Note: the PDK is modified. The flow below ran on ASAP7 with modified .lib files, in which the cells' delays, pin capacitances and power were randomly rescaled. The results are therefore not those of the original ASAP7. The other PDK files (.lef, .gds, wire RC) are unchanged.

[src/rtl/logic_mux_pkg.sv]
// Shared types and constants for the truth-table sweeper around Logic_mux2.
//   sweep_state_t : sweeper FSM states
//   NUM_COMBOS    : number of {a,b,c} input combinations
//   LOGIC_MUX2_TT : known-good truth table of y = a ? b : (b | ~c), bit i = y for {a,b,c} = i
package logic_mux_pkg;

    typedef enum logic [1:0] {
        IDLE,
        SETTLE,
        SAMPLE,
        DONE
    } sweep_state_t;

    localparam int unsigned NUM_COMBOS    = 8;
    localparam logic [7:0]  LOGIC_MUX2_TT = 8'hCD;

endpackage

[src/rtl/truth_table_sweeper_settle_timer.sv]
// settle_timer: 4-bit up-counter that times how long each stimulus combination is held.
//   clk, rst : rising-edge clock, synchronous active-high reset
//   i_clear  : reload the count to 0 (wins over i_en)
//   i_en     : count up by one this cycle
//   o_tc     : count has reached SETTLE_CYCLES-1
module settle_timer #(
    parameter int unsigned SETTLE_CYCLES = 1
) (
    input  logic clk,
    input  logic rst,
    input  logic i_clear,
    input  logic i_en,
    output logic o_tc
);

    localparam logic [3:0] TC_VALUE = 4'(SETTLE_CYCLES - 1);

    logic [3:0] r_count;

    always_ff @(posedge clk) begin
        if (rst) begin
            r_count <= 4'd0;
        end else if (i_clear) begin
            r_count <= 4'd0;
        end else if (i_en) begin
            r_count <= r_count + 4'd1;
        end
    end

    assign o_tc = (r_count == TC_VALUE);

endmodule

[src/rtl/truth_table_sweeper.sv]
// truth_table_sweeper: walks {a,b,c} through all 8 combinations, waits SETTLE_CYCLES per
// combination, captures y into an 8-bit truth table and grades it against EXPECTED_TT.
//   clk, rst          : rising-edge clock, synchronous active-high reset
//   start             : begin a sweep (honoured in IDLE or DONE only)
//   a, b, c           : registered stimulus, {a,b,c} = combination index
//   y                 : result from the logic stage under test
//   busy, done, pass  : sweep in progress / finished / finished with no mismatches
//   truth_table       : captured y, bit i = combination i
//   mismatch_count    : number of captured bits differing from EXPECTED_TT
//   first_fail_idx/_valid : lowest mismatching index and its qualifier
module truth_table_sweeper
    import logic_mux_pkg::*;
#(
    parameter int unsigned SETTLE_CYCLES = 1,
    parameter logic [7:0]  EXPECTED_TT   = LOGIC_MUX2_TT
) (
    input  logic       clk,
    input  logic       rst,
    input  logic       start,
    output logic       a,
    output logic       b,
    output logic       c,
    input  logic       y,
    output logic       busy,
    output logic       done,
    output logic       pass,
    output logic [7:0] truth_table,
    output logic [3:0] mismatch_count,
    output logic [2:0] first_fail_idx,
    output logic       first_fail_valid
);

    localparam logic [2:0] LAST_IDX = 3'(NUM_COMBOS - 1);

    sweep_state_t r_state;
    sweep_state_t w_state_next;

    logic [2:0] r_idx;
    logic [2:0] r_abc;
    logic       r_busy;
    logic       r_done;
    logic       r_pass;
    logic [7:0] r_tt;
    logic [3:0] r_mm_cnt;
    logic [2:0] r_ff_idx;
    logic       r_ff_valid;

    logic w_launch;
    logic w_timer_clr;
    logic w_timer_en;
    logic w_timer_tc;
    logic w_mismatch;

    settle_timer #(
        .SETTLE_CYCLES(SETTLE_CYCLES)
    ) u_settle_timer (
        .clk    (clk),
        .rst    (rst),
        .i_clear(w_timer_clr),
        .i_en   (w_timer_en),
        .o_tc   (w_timer_tc)
    );

    assign w_mismatch = (y != EXPECTED_TT[r_idx]);

    always_comb begin
        w_state_next = r_state;
        w_launch     = 1'b0;
        w_timer_clr  = 1'b0;
        w_timer_en   = 1'b0;
        case (r_state)
            IDLE, DONE: begin
                if (start) begin
                    w_launch     = 1'b1;
                    w_timer_clr  = 1'b1;
                    w_state_next = SETTLE;
                end
            end
            SETTLE: begin
                w_timer_en = 1'b1;
                if (w_timer_tc) begin
                    w_state_next = SAMPLE;
                end
            end
            SAMPLE: begin
                if (r_idx == LAST_IDX) begin
                    w_state_next = DONE;
                end else begin
                    w_timer_clr  = 1'b1;
                    w_state_next = SETTLE;
                end
            end
            default: w_state_next = IDLE;
        endcase
    end

    always_ff @(posedge clk) begin
        if (rst) begin
            r_state    <= IDLE;
            r_idx      <= 3'd0;
            r_abc      <= 3'd0;
            r_busy     <= 1'b0;
            r_done     <= 1'b0;
            r_pass     <= 1'b0;
            r_tt       <= 8'd0;
            r_mm_cnt   <= 4'd0;
            r_ff_idx   <= 3'd0;
            r_ff_valid <= 1'b0;
        end else begin
            r_state <= w_state_next;
            if (w_launch) begin
                r_idx      <= 3'd0;
                r_abc      <= 3'd0;
                r_busy     <= 1'b1;
                r_done     <= 1'b0;
                r_pass     <= 1'b0;
                r_tt       <= 8'd0;
                r_mm_cnt   <= 4'd0;
                r_ff_idx   <= 3'd0;
                r_ff_valid <= 1'b0;
            end else begin
                case (r_state)
                    SAMPLE: begin
                        r_tt[r_idx] <= y;
                        if (w_mismatch) begin
                            r_mm_cnt <= r_mm_cnt + 4'd1;
                            if (!r_ff_valid) begin
                                r_ff_idx   <= r_idx;
                                r_ff_valid <= 1'b1;
                            end
                        end
                        // The last index exits to DONE, so idx never wraps.
                        if (r_idx != LAST_IDX) begin
                            r_idx <= r_idx + 3'd1;
                            r_abc <= r_idx + 3'd1;
                        end
                    end
                    DONE: begin
                        // Status registers settle one cycle after the final sample.
                        r_busy <= 1'b0;
                        r_done <= 1'b1;
                        r_pass <= (r_mm_cnt == 4'd0);
                    end
                    default: ;
                endcase
            end
        end
    end

    assign {a, b, c}        = r_abc;
    assign busy             = r_busy;
    assign done             = r_done;
    assign pass             = r_pass;
    assign truth_table      = r_tt;
    assign mismatch_count   = r_mm_cnt;
    assign first_fail_idx   = r_ff_idx;
    assign first_fail_valid = r_ff_valid;

endmodule

[config.mk]
export PLATFORM = asap7
export DESIGN_NAME = truth_table_sweeper
export DESIGN_NICKNAME = d
export VERILOG_FILES = /design/src/rtl/logic_mux_pkg.sv /design/src/rtl/truth_table_sweeper_settle_timer.sv /design/src/rtl/truth_table_sweeper.sv
export SDC_FILE = /design/constraint.sdc
export NUM_CORES = 1
export LEC_CHECK = 0
export ABC_AREA = 0
export BC_NLDM_LIB_FILES = /design/modified/asap7sc7p5t_AO_RVT_FF_nldm_211120.lib /design/modified/asap7sc7p5t_INVBUF_RVT_FF_nldm_220122.lib /design/modified/asap7sc7p5t_OA_RVT_FF_nldm_211120.lib /design/modified/asap7sc7p5t_SIMPLE_RVT_FF_nldm_211120.lib /design/modified/asap7sc7p5t_SEQ_RVT_FF_nldm_220123.lib
export BUFFER_PORTS_ARGS = -buffer_cell BUFx2_ASAP7_75t_R
export CORE_ASPECT_RATIO = 1.1
export CORE_UTILIZATION = 55
export CORNER = BC
export CTS_CLUSTER_SIZE = 28
export DETAILED_ROUTE_END_ITERATION = 10
export PLACE_DENSITY = 0.79
export SETUP_SLACK_MARGIN = 20.0
export SLEW_MARGIN = 30
export SYNTH_ARGS = -nofsm -noshare
export SYNTH_HDL_FRONTEND = slang
export SYNTH_SLANG_ARGS = --single-unit
[constraint.sdc]
# times in ps, capacitances in fF
create_clock -name clk -period 200 [get_ports clk]
set_input_delay 30 -clock clk [delete_from_list [all_inputs] [get_ports clk]]
set_output_delay 30 -clock clk [all_outputs]
set_load 5 [all_outputs]
[asap7_excerpts/config.mk]
# Some lines of asap7/config.mk
# The design's config.mk overrides what is set with ?=.
export DONT_USE_CELLS          = *x1p*_ASAP7* *xp*_ASAP7*
export DONT_USE_CELLS          += SDF* ICG*
export MIN_ROUTING_LAYER       ?= M2
export MIN_CLK_ROUTING_LAYER   ?= M4
export MAX_ROUTING_LAYER       ?= M7
[asap7_excerpts/tech.lef]
# Some lines of asap7/lef/asap7_tech_1x_201209.lef
LAYER M2
  TYPE ROUTING ;
  DIRECTION HORIZONTAL ;
  WIDTH 0.018 ;
  PITCH 0.045 0.036 ;
END M2
LAYER M3
  TYPE ROUTING ;
  DIRECTION VERTICAL ;
  PITCH 0.036 ;
  WIDTH 0.018 ;
END M3
LAYER M4
  TYPE ROUTING ;
  DIRECTION HORIZONTAL ;
  PITCH 0.048 ;
  WIDTH 0.024 ;
END M4
LAYER M5
  TYPE ROUTING ;
  DIRECTION VERTICAL ;
  PITCH 0.048 ;
  WIDTH 0.024 ;
END M5
LAYER M6
  TYPE ROUTING ;
  DIRECTION HORIZONTAL ;
  PITCH 0.064 ;
  WIDTH 0.032 ;
END M6
LAYER M7
  TYPE ROUTING ;
  DIRECTION VERTICAL ;
  PITCH 0.064 ;
  WIDTH 0.032 ;
  TYPE ROUTING ;
  DIRECTION VERTICAL ;
END M7
# Some lines of asap7/lef/asap7sc7p5t_28_R_1x_220121a.lef
SITE asap7sc7p5t
  CLASS CORE ;
  SIZE 0.054 BY 0.270 ;
END asap7sc7p5t
[asap7_excerpts/setRC.tcl]
# Some lines of asap7/setRC.tcl
# kohm/um and fF/um, for estimates until the routed wires are extracted.
set_layer_rc -layer M2 -resistance 4.62311E-02 -capacitance 1.84542E-01
set_layer_rc -layer M3 -resistance 3.63251E-02 -capacitance 1.53955E-01
set_layer_rc -layer M4 -resistance 2.03083E-02 -capacitance 1.89434E-01
set_layer_rc -layer M5 -resistance 1.93005E-02 -capacitance 1.71593E-01
set_layer_rc -layer M6 -resistance 1.18619E-02 -capacitance 1.76146E-01
set_layer_rc -layer M7 -resistance 1.25311E-02 -capacitance 1.47030E-01
set_wire_rc -signal -resistance 3.23151E-02 -capacitance 1.73323E-01
set_wire_rc -clock -resistance 5.13971E-02 -capacitance 1.44549E-01
[asap7_excerpts/modified/cells.lib]
/* Modified .lib (not the original ASAP7 values) */
/* Excerpt of the modified library that the flow read. Cells: for some kinds of gate, the type with
   the most total area after synthesis of the first run. Some cells of the worst setup path after
   layout of the first run are included. Some of that path's arcs have their delay table, with only
   the index points near the path's slews and loads. Of an arc's conditions, only those that set its
   delay on the path are kept. Further tables are examples, with their first few index points only.
   Units and nominal conditions, the same in each file, are given once. Other cells, attributes and
   tables are omitted. */
/* /design/modified/asap7sc7p5t_AO_RVT_FF_nldm_211120.lib (modified) */
library (asap7sc7p5t_AO_RVT_FF_nldm_211120) {
  delay_model : table_lookup;
  capacitive_load_unit (1,ff);
  leakage_power_unit : "1pW";
  time_unit : "1ps";
  voltage_unit : "1V";
  nom_voltage : 0.77;
  lu_table_template (delay_template_7x7_x1) {
    variable_1 : input_net_transition;
    variable_2 : total_output_net_capacitance;
  }
  cell (AOI21x1_ASAP7_75t_R) {
    area : 0.11664;
    leakage_power () {
      value : 128.46;
    }
    pin (Y) {
      direction : output;
      function : "(!A1 * !B) + (!A2 * !B)";
      max_capacitance : 23.04;
      timing () {
        related_pin : "A1";
        timing_sense : negative_unate;
        timing_type : combinational;
        cell_rise (delay_template_7x7_x1) {
          index_1 ("5, 10, 20");
          index_2 ("0.36, 0.72, 1.44");
          values ( \
            "5.90846, 6.93433, 8.88896", \
            "6.83927, 7.97972, 9.96821", \
            "8.11276, 9.42594, 11.7704" \
          );
        }
      }
    }
    pin (A1) {
      direction : input;
      capacitance : 1.67372;
    }
    pin (A2) {
      direction : input;
      capacitance : 1.47119;
    }
    pin (B) {
      direction : input;
      capacitance : 1.67619;
    }
  }
}
/* /design/modified/asap7sc7p5t_INVBUF_RVT_FF_nldm_220122.lib (modified) */
library (asap7sc7p5t_INVBUF_RVT_FF_nldm_211120) {
  lu_table_template (delay_template_7x7_x1) {
    variable_1 : input_net_transition;
    variable_2 : total_output_net_capacitance;
  }
  cell (BUFx3_ASAP7_75t_R) {
    area : 0.08748;
    leakage_power () {
      value : 135.684;
    }
    pin (Y) {
      direction : output;
      function : "A";
      max_capacitance : 92.16;
      timing () {
        related_pin : "A";
        timing_sense : positive_unate;
        timing_type : combinational;
        cell_fall (delay_template_7x7_x1) {
          index_1 ("10, 20, 40");
          index_2 ("5.76, 11.52, 23.04");
          values ( \
            "23.0002, 29.0957, 40.6399", \
            "26.9189, 33.0307, 44.5656", \
            "33.0563, 39.2883, 50.878" \
          );
        }
      }
    }
    pin (A) {
      direction : input;
      capacitance : 0.984788;
    }
  }
  cell (INVx1_ASAP7_75t_R) {
    area : 0.04374;
    leakage_power () {
      value : 31.6377;
    }
    pin (Y) {
      direction : output;
      function : "!A";
      max_capacitance : 46.08;
    }
    pin (A) {
      direction : input;
      capacitance : 0.656367;
    }
  }
  cell (INVx2_ASAP7_75t_R) {
    area : 0.05832;
    pin (Y) {
      direction : output;
      function : "!A";
      max_capacitance : 92.16;
      timing () {
        related_pin : "A";
        timing_sense : negative_unate;
        timing_type : combinational;
        cell_fall (delay_template_7x7_x1) {
          index_1 ("20, 40");
          index_2 ("2.88, 5.76");
          values ( \
            "11.224, 16.1321", \
            "14.3957, 20.9491" \
          );
        }
      }
    }
    pin (A) {
      direction : input;
      capacitance : 1.26763;
    }
  }
}
/* /design/modified/asap7sc7p5t_OA_RVT_FF_nldm_211120.lib (modified) */
library (asap7sc7p5t_OA_RVT_FF_nldm_211120) {
  lu_table_template (delay_template_7x7_x1) {
    variable_1 : input_net_transition;
    variable_2 : total_output_net_capacitance;
  }
  power_lut_template (power_template_7x7_x1) {
    variable_1 : input_transition_time;
    variable_2 : total_output_net_capacitance;
  }
  cell (OA211x2_ASAP7_75t_R) {
    area : 0.11664;
    leakage_power () {
      value : 177.989;
    }
    pin (Y) {
      direction : output;
      function : "(A1 * B * C) + (A2 * B * C)";
      max_capacitance : 92.16;
      timing () {
        related_pin : "B";
        timing_sense : positive_unate;
        timing_type : combinational;
        when : "(A1 * !A2 * C)";
        cell_rise (delay_template_7x7_x1) {
          index_1 ("5, 10, 20");
          index_2 ("1.44, 2.88, 5.76");
          values ( \
            "16.1881, 18.5158, 22.3849", \
            "17.0138, 19.3408, 23.2116", \
            "18.7432, 21.0706, 24.9382" \
          );
        }
      }
      internal_power () {
        related_pin : "C";
        when : "(!A1 * A2 * B)";
        rise_power (power_template_7x7_x1) {
          index_1 ("5, 10, 20");
          index_2 ("1.44, 2.88, 5.76");
          values ( \
            "0.447461, 0.459159, 0.477163", \
            "0.443312, 0.454613, 0.472773", \
            "0.438161, 0.447709, 0.453278" \
          );
        }
      }
    }
    pin (A1) {
      direction : input;
      capacitance : 0.535754;
    }
    pin (A2) {
      direction : input;
      capacitance : 0.564715;
    }
    pin (B) {
      direction : input;
      capacitance : 0.432647;
    }
    pin (C) {
      direction : input;
      capacitance : 0.442788;
    }
  }
}
/* /design/modified/asap7sc7p5t_SIMPLE_RVT_FF_nldm_211120.lib (modified) */
library (asap7sc7p5t_SIMPLE_RVT_FF_nldm_250407) {
  lu_table_template (delay_template_7x7) {
    variable_1 : input_net_transition;
    variable_2 : total_output_net_capacitance;
  }
  power_lut_template (power_template_7x7) {
    variable_1 : input_transition_time;
    variable_2 : total_output_net_capacitance;
  }
  cell (AND3x1_ASAP7_75t_R) {
    area : 0.08748;
    cell_leakage_power : 108.33;
    leakage_power () {
      value : 108.33;
    }
    pin (Y) {
      direction : output;
      function : "(A * B * C)";
      max_capacitance : 46.08;
      timing () {
        related_pin : "A";
        timing_sense : positive_unate;
        timing_type : combinational;
        cell_rise (delay_template_7x7) {
          index_1 ("5, 10");
          index_2 ("0.72, 1.44, 2.88");
          values ( \
            "15.2327, 17.7084, 21.9358", \
            "16.4471, 18.909, 23.1298" \
          );
        }
      }
    }
    pin (A) {
      direction : input;
      capacitance : 0.633722;
    }
    pin (B) {
      direction : input;
      capacitance : 0.594074;
    }
    pin (C) {
      direction : input;
      capacitance : 0.626054;
    }
  }
  cell (NAND2x1_ASAP7_75t_R) {
    area : 0.08748;
    cell_leakage_power : 87.6274;
    leakage_power () {
      value : 87.6274;
    }
    pin (Y) {
      direction : output;
      function : "(!A) + (!B)";
      max_capacitance : 46.08;
      timing () {
        related_pin : "B";
        timing_sense : negative_unate;
        timing_type : combinational;
        cell_rise (delay_template_7x7) {
          index_1 ("10, 20, 40, 80");
          index_2 ("0.72, 1.44");
          values ( \
            "8.97445, 11.4038", \
            "11.5531, 14.766", \
            "15.3292, 19.5385", \
            "20.987, 26.5296" \
          );
        }
      }
      internal_power () {
        related_pin : "B";
        rise_power (power_template_7x7) {
          index_1 ("5, 10");
          index_2 ("0.72, 1.44");
          values ( \
            "0.269352, 0.294488", \
            "0.245665, 0.267473" \
          );
        }
      }
    }
    pin (A) {
      direction : input;
      capacitance : 1.4782;
    }
    pin (B) {
      direction : input;
      capacitance : 1.48035;
    }
  }
  cell (NOR2x1_ASAP7_75t_R) {
    area : 0.08748;
    cell_leakage_power : 65.1395;
    leakage_power () {
      value : 65.1395;
    }
    pin (Y) {
      direction : output;
      function : "(!A * !B)";
      max_capacitance : 46.08;
      timing () {
        related_pin : "A";
        timing_sense : negative_unate;
        timing_type : combinational;
        cell_rise (delay_template_7x7) {
          index_1 ("5, 10, 20");
          index_2 ("0.72, 1.44");
          values ( \
            "6.58985, 8.42458", \
            "7.77353, 9.66682", \
            "9.29849, 11.5558" \
          );
        }
      }
    }
    pin (A) {
      direction : input;
      capacitance : 1.35091;
    }
    pin (B) {
      direction : input;
      capacitance : 1.3692;
    }
  }
  cell (OR5x1_ASAP7_75t_R) {
    area : 0.11664;
    cell_leakage_power : 69.5771;
    leakage_power () {
      value : 69.5771;
    }
    pin (Y) {
      direction : output;
      function : "(A) + (B) + (C) + (D) + (E)";
      max_capacitance : 46.08;
      timing () {
        related_pin : "C";
        timing_sense : positive_unate;
        timing_type : combinational;
        cell_fall (delay_template_7x7) {
          index_1 ("10, 20, 40");
          index_2 ("1.44, 2.88, 5.76");
          values ( \
            "37.9206, 43.6905, 53.2053", \
            "39.9276, 45.6948, 55.211", \
            "43.6468, 49.4554, 59.0111" \
          );
        }
      }
    }
    pin (A) {
      direction : input;
      capacitance : 0.828316;
    }
    pin (B) {
      direction : input;
      capacitance : 0.762818;
    }
    pin (C) {
      direction : input;
      capacitance : 0.759892;
    }
    pin (D) {
      direction : input;
      capacitance : 0.760485;
    }
    pin (E) {
      direction : input;
      capacitance : 0.820008;
    }
  }
  cell (XNOR2x2_ASAP7_75t_R) {
    area : 0.16038;
    cell_leakage_power : 128.123;
    leakage_power () {
      value : 128.123;
    }
    pin (Y) {
      direction : output;
      function : "(A * B) + (!A * !B)";
      max_capacitance : 92.16;
      timing () {
        related_pin : "A";
        timing_sense : non_unate;
        timing_type : combinational;
        cell_rise (delay_template_7x7) {
          index_1 ("5, 10");
          index_2 ("1.44, 2.88, 5.76");
          values ( \
            "22.3941, 24.8429, 29.2394", \
            "23.642, 26.0966, 30.4886" \
          );
        }
      }
    }
    pin (A) {
      direction : input;
      capacitance : 1.11471;
    }
    pin (B) {
      direction : input;
      capacitance : 1.04477;
    }
  }
}
/* /design/modified/asap7sc7p5t_SEQ_RVT_FF_nldm_220123.lib (modified) */
library (asap7sc7p5t_SEQ_RVT_FF_nldm_220123) {
  lu_table_template (delay_template_7x7) {
    variable_1 : input_net_transition;
    variable_2 : total_output_net_capacitance;
  }
  power_lut_template (passive_power_template_7x1) {
    variable_1 : input_transition_time;
  }
  cell (DFFHQNx1_ASAP7_75t_R) {
    area : 0.2916;
    leakage_power () {
      value : 119.051;
    }
    pin (QN) {
      direction : output;
      function : "IQN";
      max_capacitance : 46.08;
    }
    pin (CLK) {
      direction : input;
      capacitance : 0.568991;
      internal_power () {
        when : "(!D * !QN)";
        fall_power (passive_power_template_7x1) {
          index_1 ("5, 10");
          values ( \
            "1.48177, 1.46981" \
          );
        }
      }
    }
    pin (D) {
      direction : input;
      capacitance : 0.677272;
    }
    ff (IQN,IQNN) {
      clocked_on : "CLK";
      next_state : "!D";
    }
  }
  cell (DFFHQNx2_ASAP7_75t_R) {
    area : 0.30618;
    pin (QN) {
      direction : output;
      function : "IQN";
      max_capacitance : 92.16;
      timing () {
        related_pin : "CLK";
        timing_sense : non_unate;
        timing_type : rising_edge;
        cell_rise (delay_template_7x7) {
          index_1 ("20, 40, 80");
          index_2 ("2.88, 5.76");
          values ( \
            "40.7456, 46.0257", \
            "43.9814, 49.261", \
            "48.1401, 53.4228" \
          );
        }
      }
    }
    pin (CLK) {
      direction : input;
      capacitance : 0.568935;
    }
    pin (D) {
      direction : input;
      capacitance : 0.677493;
    }
    ff (IQN,IQNN) {
      clocked_on : "CLK";
      next_state : "!D";
    }
  }
}
(results with the modified .lib)
After elaboration in Yosys (flattened, before gate mapping)

Memories as Yosys holds them, arrays and structs flattened. A register that Yosys moved wholly into a read port is not among the register bits.
Cells that the tools add are included.

Flip-flop bits (word level): 28
Bits of input ports: 4
Memories kept: 1
Logic and storage cells: 54
Bits in read-only memories: 8
Output and inout bits: 22

Equal/unequal tests: 8
Order comparisons: 2
Reductions and logical operators: 12
Bitwise logic cells: 1
Add/subtract/negate cells: 3
Multiplexer cells: 17

Memory list:

| name            | depth | width | rd ports | clocked after Yosys merged registers in | write ports | line                      | source |
|---|---|---|---|---|---|---|---|
| (no name shown) | 8     | 1     | 1        | 1                                       | 0           | truth_table_sweeper.sv:64 | `assign w_mismatch = (y != EXPECTED_TT[r_idx]);` |

Operators by type and width:

| cell                                                                   | number |
|---|---|
| 4-bit by 1-bit adder with 4-bit output (second input constant)         | 2 |
| 8-bit bitwise mux                                                      | 1 |
| 4-bit zero test                                                        | 2 |
| 1-bit two-way mux                                                      | 8 |
| 2-bit two-way mux                                                      | 3 |
| 3-bit two-way mux                                                      | 2 |
| 2-bit case mux with 3 select lines                                     | 1 |
| 2-bit AND reduction                                                    | 3 |
| 2-bit OR reduction                                                     | 3 |
| 2-bit equality test (second input constant)                            | 2 |
| 3-bit by 4-bit < comparator with 1-bit output (second input constant)  | 1 |
| 3-bit by 1-bit adder with 3-bit output (second input constant)         | 1 |
| 1-bit demux with 3-bit select                                          | 1 |
| 3-bit equality test (second input constant)                            | 1 |
| 3-bit by 1-bit >= comparator with 1-bit output (second input constant) | 1 |
| 3-bit != test (second input constant)                                  | 1 |
| 3-bit AND reduction                                                    | 1 |
| 2-bit by 1-bit equality test with 1-bit output (second input constant) | 1 |
| 2-bit zero test                                                        | 1 |
| 2-bit by 1-bit != test with 1-bit output (second input constant)       | 1 |
| 2-bit != test (second input constant)                                  | 1 |
| 1-bit case mux with 2 select lines                                     | 1 |
| 2-bit nonzero test                                                     | 1 |
| 1-bit logical AND                                                      | 1 |
| other kinds (2)                                                        | 2 |

Longest topological paths before layout

Gate-level depths: netlist of the first run.

Word-level depth: 5
Depth in mapped cells: 6
Mapped depth without buffers: 4

By module

Synthesis of the first run repeated with hierarchy kept, for this count alone.

Cells, all modules: 164
Area, all modules: 21.083 um^2

By module, submodules not included:

| module              | instances | seq. area each (um^2) | cells each | area an instance (um^2) |
|---|---|---|---|---|
| truth_table_sweeper | 1         | 7.290                 | 141        | 17.846 |
| settle_timer        | 1         | 1.166                 | 23         | 3.237 |

Worst setup path before layout of the first run

OpenSTA, ideal clock, no wires.

Path type: reg-to-reg
Start point: register r_abc[2] (netlist name)
End point: register r_tt[3], in the netlist truth_table[3]
Path buffers: 1
Setup time: 12.9 ps
Setup slack: 26.8 ps
Clock period less this slack: 173.2 ps
Data arrival time: 160.3 ps
Cell stages (with the launch flop): 6
Cells stage by stage: DFFHQNx1 > BUFx3 > INVx1 > OR5x1 > NAND2x1 > OA211x2

RTL lines:

| what                            | line                       | source |
|---|---|---|
| to (signal, indexed assignment) | truth_table_sweeper.sv:124 | `r_tt[r_idx] <= y;` |
| to (decl)                       | truth_table_sweeper.sv:43  | `logic [7:0] r_tt;` |

Worst setup path after layout of the first run

Start point: register r_state[0]
End point: register r_tt[5], in the netlist truth_table[5]

Cells in the longest elaborated chain, start to end: 4
Elaborated cells between the ends (all ways): 6
Those cells by class: 2 x eq/ne; 1 x mux; 3 x reduce/logical

RTL lines:

| what                                                          | line                       | source |
|---|---|---|
| from (decl)                                                   | truth_table_sweeper.sv:35  | `sweep_state_t r_state;` |
| from (signal assigned)                                        | truth_table_sweeper.sv:110 | `r_state <= w_state_next;` |
| 2-bit equality test / 2-bit zero test (equally long branches) | truth_table_sweeper.sv:71  | `case (r_state)` |
| 2-bit OR reduction                                            | truth_table_sweeper.sv:71  |  |
| 1-bit two-way mux                                             | truth_table_sweeper.sv:71  |  |
| 2-bit OR reduction (no source line)                           | --                         |  |

Several ways; a longest one is shown, not always the timed one.
A chain may end at the register's enable or synchronous reset.

The excerpt's cells in the synthesized netlist of the first run

Instances and area:

| library cell                  | number | area of all instances (um^2) |
|---|---|---|
| DFFHQNx1                      | 29     | 8.456 |
| OA211x2                       | 14     | 1.633 |
| NAND2x1                       | 15     | 1.312 |
| INVx1                         | 23     | 1.006 |
| OR5x1                         | 7      | 0.816 |
| AOI21x1                       | 6      | 0.700 |
| AND3x1                        | 7      | 0.612 |
| BUFx3                         | 5      | 0.437 |
| NOR2x1                        | 4      | 0.350 |
| XNOR2x2                       | 2      | 0.321 |
| INVx2                         | 3      | 0.175 |
| types not in the excerpt (16) | 38     | 3.966 |
| all cells                     | 153    | 19.785 |

Worst setup path after layout of the first run, arc by arc

Loads are pin plus wire capacitance. Wire resistance can move a delay away from a plain table lookup.

Path type: reg-to-reg
Launch clock arrival: 51.7 ps

Arcs:

| library cell | arc       | edges        | wire delay to the input (ps) | slew at the input (ps) | output load (fF) | arc delay (ps) | output arrival (ps) |
|---|---|---|---|---|---|---|---|
| DFFHQNx2     | CLK to QN | rise to rise | 0.0                          | 29.5                   | 4.97             | 45.8           | 97.5 |
| INVx2        | A to Y    | rise to fall | 0.8                          | 24.1                   | 4.84             | 14.9           | 113.3 |
| BUFx3        | A to Y    | fall to fall | 0.9                          | 21.4                   | 6.99             | 28.3           | 142.5 |
| OR5x1        | C to Y    | fall to fall | 0.8                          | 20.1                   | 2.60             | 44.5           | 187.8 |
| NAND2x1      | B to Y    | fall to rise | 0.2                          | 24.3                   | 0.92             | 13.3           | 201.3 |
| OA211x2      | B to Y    | rise to rise | 0.1                          | 15.5                   | 1.00             | 17.2           | 218.6 |

Data arrival time: 218.7 ps
Data required time: 243.3 ps
Setup slack: 24.6 ps

(results with the modified .lib)
==> summary.md, run 1 <==
| Metric | Value |
|---|---|
| Synth cell count leaders | `DFFHQNx1 (29), INVx1 (23), NAND2x1 (15), OA211x2 (14)` |
| Number of failing setup endpoints in the final timing report | `0` |
| Gr ovfl total | `0` |
| Total routing resource utilization after global routing | `0.07686` |
| Post-synthesis cell count | `about 150` |
| Share of the yosys chip area belonging to registers | `0.4274` |
| PnR worst setup slack | `24.60 ps` |
| Synthesis-to-layout area growth | `22.11%` |
| Total inserted antenna cells | `0` |
| HPWL after detailed placement | `around 270 um` |
| Gp weighted congestion | `0.4923` |
| Final critical delay including setup and external delays | `between 150 and 200 ps` |
| Area of all sequential standard cells | `8.529 um^2` |
| Worst Setup Path Type | `reg -> reg` |
| Die outline area | `~64 um^2` |
| TritonCTS Buffers | `5` |
| CTS tree | `done` |
| CP Capture Type | `register` |
| Peak ir drop on the vdd network | `between 15 and 20 mV` |
| Root Driver | `BUFx2` |
| Measured slew at the worst slew-check pin | `between 90 and 100 ps` |
| Cell accounting for the most synthesized area | `DFFHQNx1` |
| Number of DRC violations after detailed-routing iteration 0 | `38` |
| Cell Area, Synth | `19.79 um^2` |
| Total nets after synthesis | `157` |
| DRC errors left | `0` |
| Worst-case headroom to the max-slew limit | `0.7033` |
| Filler cells | `between 150 and 200` |
| Cell count of the worst reg-to-reg path | `5` |
| Max Clk Rate | `around 5.7 GHz` |
| Count of vias placed by the detailed router | `roughly 1500` |
| Largest net degree at the start of global routing | `21` |
| Mean cell area of the mapped netlist | `around 0.13 um^2` |
| Clock Pin Slew Worst Setup and Hold Paths | `between 20 and 30 ps` |
| Power density normalized to cell area | `34230 nW/um^2` |
| Ports | `26` |
| Total negative slack for setup checks | `0 ps` |
| Core Region | `~35 um^2` |
| Multi-input logic area | `9.419 um^2` |
| Hold Crit Endpoint | `r_state[1]` |
| Main area contributors after synthesis | `DFFHQNx1 (43%), OA211x2 (8.3%), NAND2x1 (6.6%)` |
| Required arrival time at the worst endpoint | `around 240 ps` |
| LEAKAGE | `around 17 nW` |
| CTS H-tree lvls | `2` |
| Total power consumption of the routed design | `just over 800 uW` |
| Die outline height | `8.290 um` |
| Period utilization | `0.8770` |
| Number of nets with antenna violations after detailed routing | `0` |
| Max Transition Viols Final | `0` |
| Flop and latch count out of synthesis | `29` |
| Pre-CTS setup slack | `7.730 ps` |
| Drt pass-1 iters | `3` |
| Initial core utilization | `0.5619` |
| Count of endpoints failing hold in the final timing report | `0` |
| Setup slack, reg-to-reg | `between 20 and 25 ps` |
| First-pass GRT wire length | `approximately 640 um` |
| Status | `finished clean` |
| Post-synth cell types | `27` |
| Hold Path Depth | `2` |
| Top_reg_cell synth | `DFFHQNx1` |
| Placement row count | `23` |
| Hold Worst Slack | `between 5 and 6 ps` |
| Worst setup skew after layout | `between 4 and 5 ps` |
| Total number of clock tree sinks | `29` |
| Final standard cell utilization of the core | `0.6861` |
| Beginning of the worst register-to-register path | `r_state[0]` |
| Detail-routed net length per standard cell | `around 1.6 um` |
| DRT Wirelength | `376 um` |
| RSZ-0062 raised after global routing | `no` |
| Vias in the first global route | `1440` |
| Max Buffers Root-to-Sink | `2` |
| Most used standard cell by instance count after synthesis | `DFFHQNx1` |
| Reg-to-reg critical path endpoint | `truth_table[5]` |
| Classification of the worst-slack hold path | `in -> reg` |
| Number of warnings issued by yosys | `1` |
| Critical-path maximum fanout | `8` |
| Clock latency on the worst-skew pair | `52 ps` |
| Startpoint types | `register` |
| Critical path arrival | `between 200 and 250 ps` |
| Count of input and output buffers | `25` |
| Proportion of synthesized flip-flops having asynchronous set or reset | `0` |
| Horizontal die dimension | `~7.7 um` |
| Share of final-layout standard cells stronger than drive strength 1 | `0.4421` |
| Number of max-cap violations | `0` |
| Top-area cell type share of the netlist area | `0.4274` |
| Nets@finish | `between 150 and 200` |
| Via density per instance | `around 6.3` |
| Startpoint of the tightest hold check path | `start` |
==> cell families after synthesis <==
| kind of cell | count (synthesis) | share of synthesized area |
|---|---|---|
| AO/OA/AOI/OAI | 34 | 0.1960 |
| XOR/XNOR | 4 | 0.03316 |
| buffers and inverters | 35 | 0.09654 |
| flip-flops | 29 | 0.4274 |
| AND/OR/NAND/NOR | 51 | 0.2469 |
==> layout by cell type (no fill, tap or decap), types with 3 or more instances in the layout <==
| cell type | netlist | final |
|---|---|---|
| AND3x1 | 7 | 7 |
| OR3x1 | 4 | 4 |
| AOI21x1 | 6 | 6 |
| OAI21x1 | 4 | 4 |
| AND2x2 | 5 | 5 |
| DFFHQNx1 | 29 | 24 |
| INVx1 | 23 | 21 |
| DFFHQNx2 | 0 | 5 |
| BUFx2 | 4 | 31 |
| OR5x1 | 7 | 7 |
| OR4x1 | 3 | 3 |
| NOR2x1 | 4 | 4 |
| AO21x1 | 6 | 6 |
| BUFx3 | 5 | 11 |
| NAND2x1 | 15 | 15 |
| OA211x2 | 14 | 14 |
| INVx2 | 3 | 6 |
==> through the flow <==
| step | std cells | cell area (um^2) |
|---|---|---|
| 3_5_place_dp | 223 | 22.92 |
| 5_1_grt | 236 | 24.16 |
| 3_3_place_gp | 223 | 22.92 |
| 6_report | 236 | 24.16 |
| 4_1_cts | 233 | 23.82 |
| 2_1_floorplan | 153 | 19.79 |
==> power by group <==
| part | total (mW) | internal, mW | leakage (nW) | switching [mW] |
|---|---|---|---|---|
| logic | 0.166 | 0.0835 | 12.7 | 0.0829 |
| clock network | 0.167 | 0.0821 | 0.423 | 0.0851 |
| registers | 0.493 | 0.480 | 3.91 | 0.0136 |
==> cell type report <==
| class | instances | area share |
|---|---|---|
| multi-input combinational | 89 | 0.3899 |
| sequential | 29 | 0.3530 |
| timing repair buffer | 38 | 0.1243 |
| tap | 46 | 0.05552 |
| inverter | 26 | 0.05069 |
| clock buffer | 7 | 0.02474 |
| clock inverter | 1 | 0.001810 |
==> sequential cells by signal, indices dropped and copies added (netlist names), named ones only <==
name	flops
first_fail_valid	1
r_state	2
pass	1
mismatch_count	4
r_abc	3
busy	1
done	1
truth_table	8
first_fail_idx	3
u_settle_timer.r_count	4
==> critical path: stages, from the launching register on <==
cell and delay, ps:
DFFHQNx2 46, INVx2 15, BUFx3 28, OR5x1 44
NAND2x1 13, OA211x2 17
==> metal layers <==
layer  track usage  wire length (um)  up-vias
M1               -                 -      594
M2          0.1474               131      781
M3          0.1672               203       83
M4         0.03716                29       18
M5         0.02049                11        0
M6               0                 0        0
M7               0                 0        -
==> repair_timing <==
action | in CTS | in global routing
hold buffers | 1 | 0
endpoints found under the hold margin | 2 | 0
gates resized for setup | 7 | 1
setup endpoints to repair | 12 | 6
cloned | 0 | 0
setup buffers | 1 | 3
==> worst max path at each step <==
stage | startpoint | to | slack, ps | cells past startpoint
final | r_state[0] | truth_table[5] | 25 | 5
after global routing | r_abc[0] | c | 21 | 2
after CTS | r_abc[0] | c | 15 | 2
after detailed placement | r_state[0] | truth_table[3] | 8 | 5
after global placement | r_state[0] | truth_table[3] | 13 | 5
after floorplan | r_abc[2] | truth_table[3] | 27 | 5
Note: power is estimated with default switching activity, not from simulation.
==> run 2, diff against run 1 <==
- REMOVE_ABC_BUFFERS: unset -> 1
(results with the modified .lib)
==> run 2 against run 1 <==
Clock skew increased by 0.064 ps. Die area stayed put. Setup slack lost 2.2 ps. Combinational power decreased by 4%. Hold slack better by 4.3 ps. Critical endpoint is now u_settle_timer.r_count[3]. Largest cell class unchanged.
==> summary.md, run 2 (synthesis results as in run 1) <==
| Metric | Value |
|---|---|
| Status | `finished clean` |
| Critical-path maximum fanout | `9 (+1)` |
| Initial core utilization | `0.5619 (unchanged)` |
| Number of cells in the finished layout apart from fillers | `232 (-1.7%)` |
| Max Clk Rate | `5.631 GHz (-1.2%)` |
| Gr ovfl total | `0 (unchanged)` |
| Die outline area | `63.98 um^2 (unchanged)` |
| Peak ir drop on the vdd network | `19.80 mV (-0.95%)` |
| Number of failing setup endpoints in the final timing report | `0 (unchanged)` |
| Pre-CTS setup slack | `4.729 ps (-3.000 ps)` |
| Horizontal die dimension | `7.718 um (unchanged)` |
| Total number of clock tree sinks | `29 (unchanged)` |
| Period utilization | `0.8880 (+0.01100)` |
| Root Driver | `BUFx2` |
| Vias in the first global route | `1369 (-4.9%)` |
| Power density normalized to cell area | `33810 nW/um^2 (-1.2%)` |
| Most common cell after layout, fill and taps aside | `BUFx2` |
| Clock Pin Slew Worst Setup and Hold Paths | `28 ps (-2 ps)` |
| Die outline height | `8.290 um (unchanged)` |
| CTS tree | `done` |
| Detail-routed net length per standard cell | `1.517 um (-4.8%)` |
| Worst setup skew after layout | `4.750 ps (+0.06383 ps)` |
| Count of input and output buffers | `25 (unchanged)` |
| Synthesis-to-layout area growth | `20.63%` |
| Count of endpoints failing hold in the final timing report | `0 (unchanged)` |
| Commonest cells after routing, fill and taps aside | `BUFx2 (30), DFFHQNx1 (25), INVx1 (20), NAND2x1 (15), OA211x2 (14)` |
| CP Capture Type | `register` |
| Filler cells | `194 (-2.0%)` |
| Worst Setup Path Type | `reg -> reg` |
| Measured slew at the worst slew-check pin | `54.74 ps (-40.19 ps)` |
| Ports | `26 (unchanged)` |
| Number of max-cap violations | `0 (unchanged)` |
| CTS H-tree lvls | `2 (unchanged)` |
| TritonCTS Buffers | `5 (unchanged)` |
| Critical path arrival | `225 ps (+6 ps)` |
| HPWL after detailed placement | `256 um (-5.6%)` |
| Number of nets with antenna violations after detailed routing | `0 (unchanged)` |
| Core Region | `35.21 um^2 (unchanged)` |
| Max Buffers Root-to-Sink | `2 (unchanged)` |
| PnR worst setup slack | `22.40 ps (-2.200 ps)` |
| Hold Worst Slack | `9.492 ps (+4.303 ps)` |
| Flip-flop count of the largest register after layout | `8 (unchanged)` |
| Required arrival time at the worst endpoint | `247 ps (+4 ps)` |
| Via density per instance | `6.207 (-0.76%)` |
| Number of placed instances, taps included | `218 (-2.2%)` |
| Worst-case headroom to the max-slew limit | `0.8289 (+0.1256)` |
| LEAKAGE | `16.69 nW (-2.2%)` |
| Placement row count | `23 (unchanged)` |
| Gp weighted congestion | `0.4585 (-6.9%)` |
| First-pass GRT wire length | `589 um (-7.4%)` |
| Max Transition Viols Final | `0 (unchanged)` |
| Startpoint types | `register` |
| DRC errors left | `0 (unchanged)` |
| RSZ-0062 raised after global routing | `yes` |
| Drt pass-1 iters | `5 (+2)` |
| Final critical delay including setup and external delays | `177.6 ps (+2.200 ps)` |
| DRT Wirelength | `352 um (-6.4%)` |
| Number of DRC violations after detailed-routing iteration 0 | `45 (+18%)` |
| Clock latency on the worst-skew pair | `51 ps (about the same)` |
| Nets@finish | `189 (-2.1%)` |
| Total inserted antenna cells | `0 (unchanged)` |
| Total routing resource utilization after global routing | `0.07249 (-0.004370)` |
| Largest net degree at the start of global routing | `13 (-38%)` |
| Count of vias placed by the detailed router | `1440 (-2.4%)` |
| Share of final-layout standard cells stronger than drive strength 1 | `0.4247 (-0.01737)` |
| Classification of the worst-slack hold path | `in -> reg` |
[run 2: path summary, 6_finish.rpt]
path,from,to,slack (ps),cells after the start
worst max-delay path,r_state[0],u_settle_timer.r_count[3],22,4
worst min-delay path,start,busy,9,3
worst max register to register,r_state[0],u_settle_timer.r_count[3],22,4
worst min register to register,first_fail_valid,first_fail_valid,35,1
[run 2: metal layers]
layer | routed length, um | track usage | vias to the layer above
M7 | 0 | 0 | -
M1 | - | - | 589
M3 | 185 | 0.1530 | 71
M2 | 125 | 0.1421 | 759
M4 | 28 | 0.03064 | 21
M6 | 0 | 0 | 0
M5 | 13 | 0.02644 | 0
[run 2: final cells by class]
class | count | area, um^2 | share of cell area
Clock inverter | 2 | 0.1166 | 0.004887
Inverter | 26 | 1.239 | 0.05192
Sequential cell | 29 | 8.515 | 0.3567
Tap cell | 46 | 1.341 | 0.05620
Timing Repair Buffer | 33 | 2.639 | 0.1106
Multi-Input combinational cell | 90 | 9.535 | 0.3995
Clock buffer | 6 | 0.4811 | 0.02016
[run 2: metrics by stage]
stage | util | setup TNS [ps] | power, mW | cell area, um^2
floorplan | - | -27.52 | 0.6291 | 19.06
global placement | 0.6402 | 0 | 0.6573 | 22.54
detailed placement | 0.6402 | 0 | 0.6594 | 22.54
CTS | 0.6704 | 0 | 0.8025 | 23.61
global route | 0.6778 | 0 | 0.8224 | 23.87
finish | 0.6778 | 0 | 0.8069 | 23.87
[run 2: power breakdown]
part	switching (mW)	internal [mW]	leakage [nW]	total [mW]
Combinational	0.0818	0.0785	12.4	0.160
Clock	0.0851	0.0678	0.380	0.153
Sequential	0.0138	0.480	3.87	0.494
[run 2: critical path: stages, from the launching register on]
cell and delay, ps:
DFFHQNx1 50, BUFx3 34, OR5x1 44, XOR2x2 29, AND2x2 14
[run 2: what timing repair did]
action	in CTS	in global routing
gates resized for setup	7	2
hold buffers	1	0
setup endpoints to repair	16	5
gates cloned	1	0
setup buffers	2	2
hold endpoints to repair	1	0
pin swaps	1	0
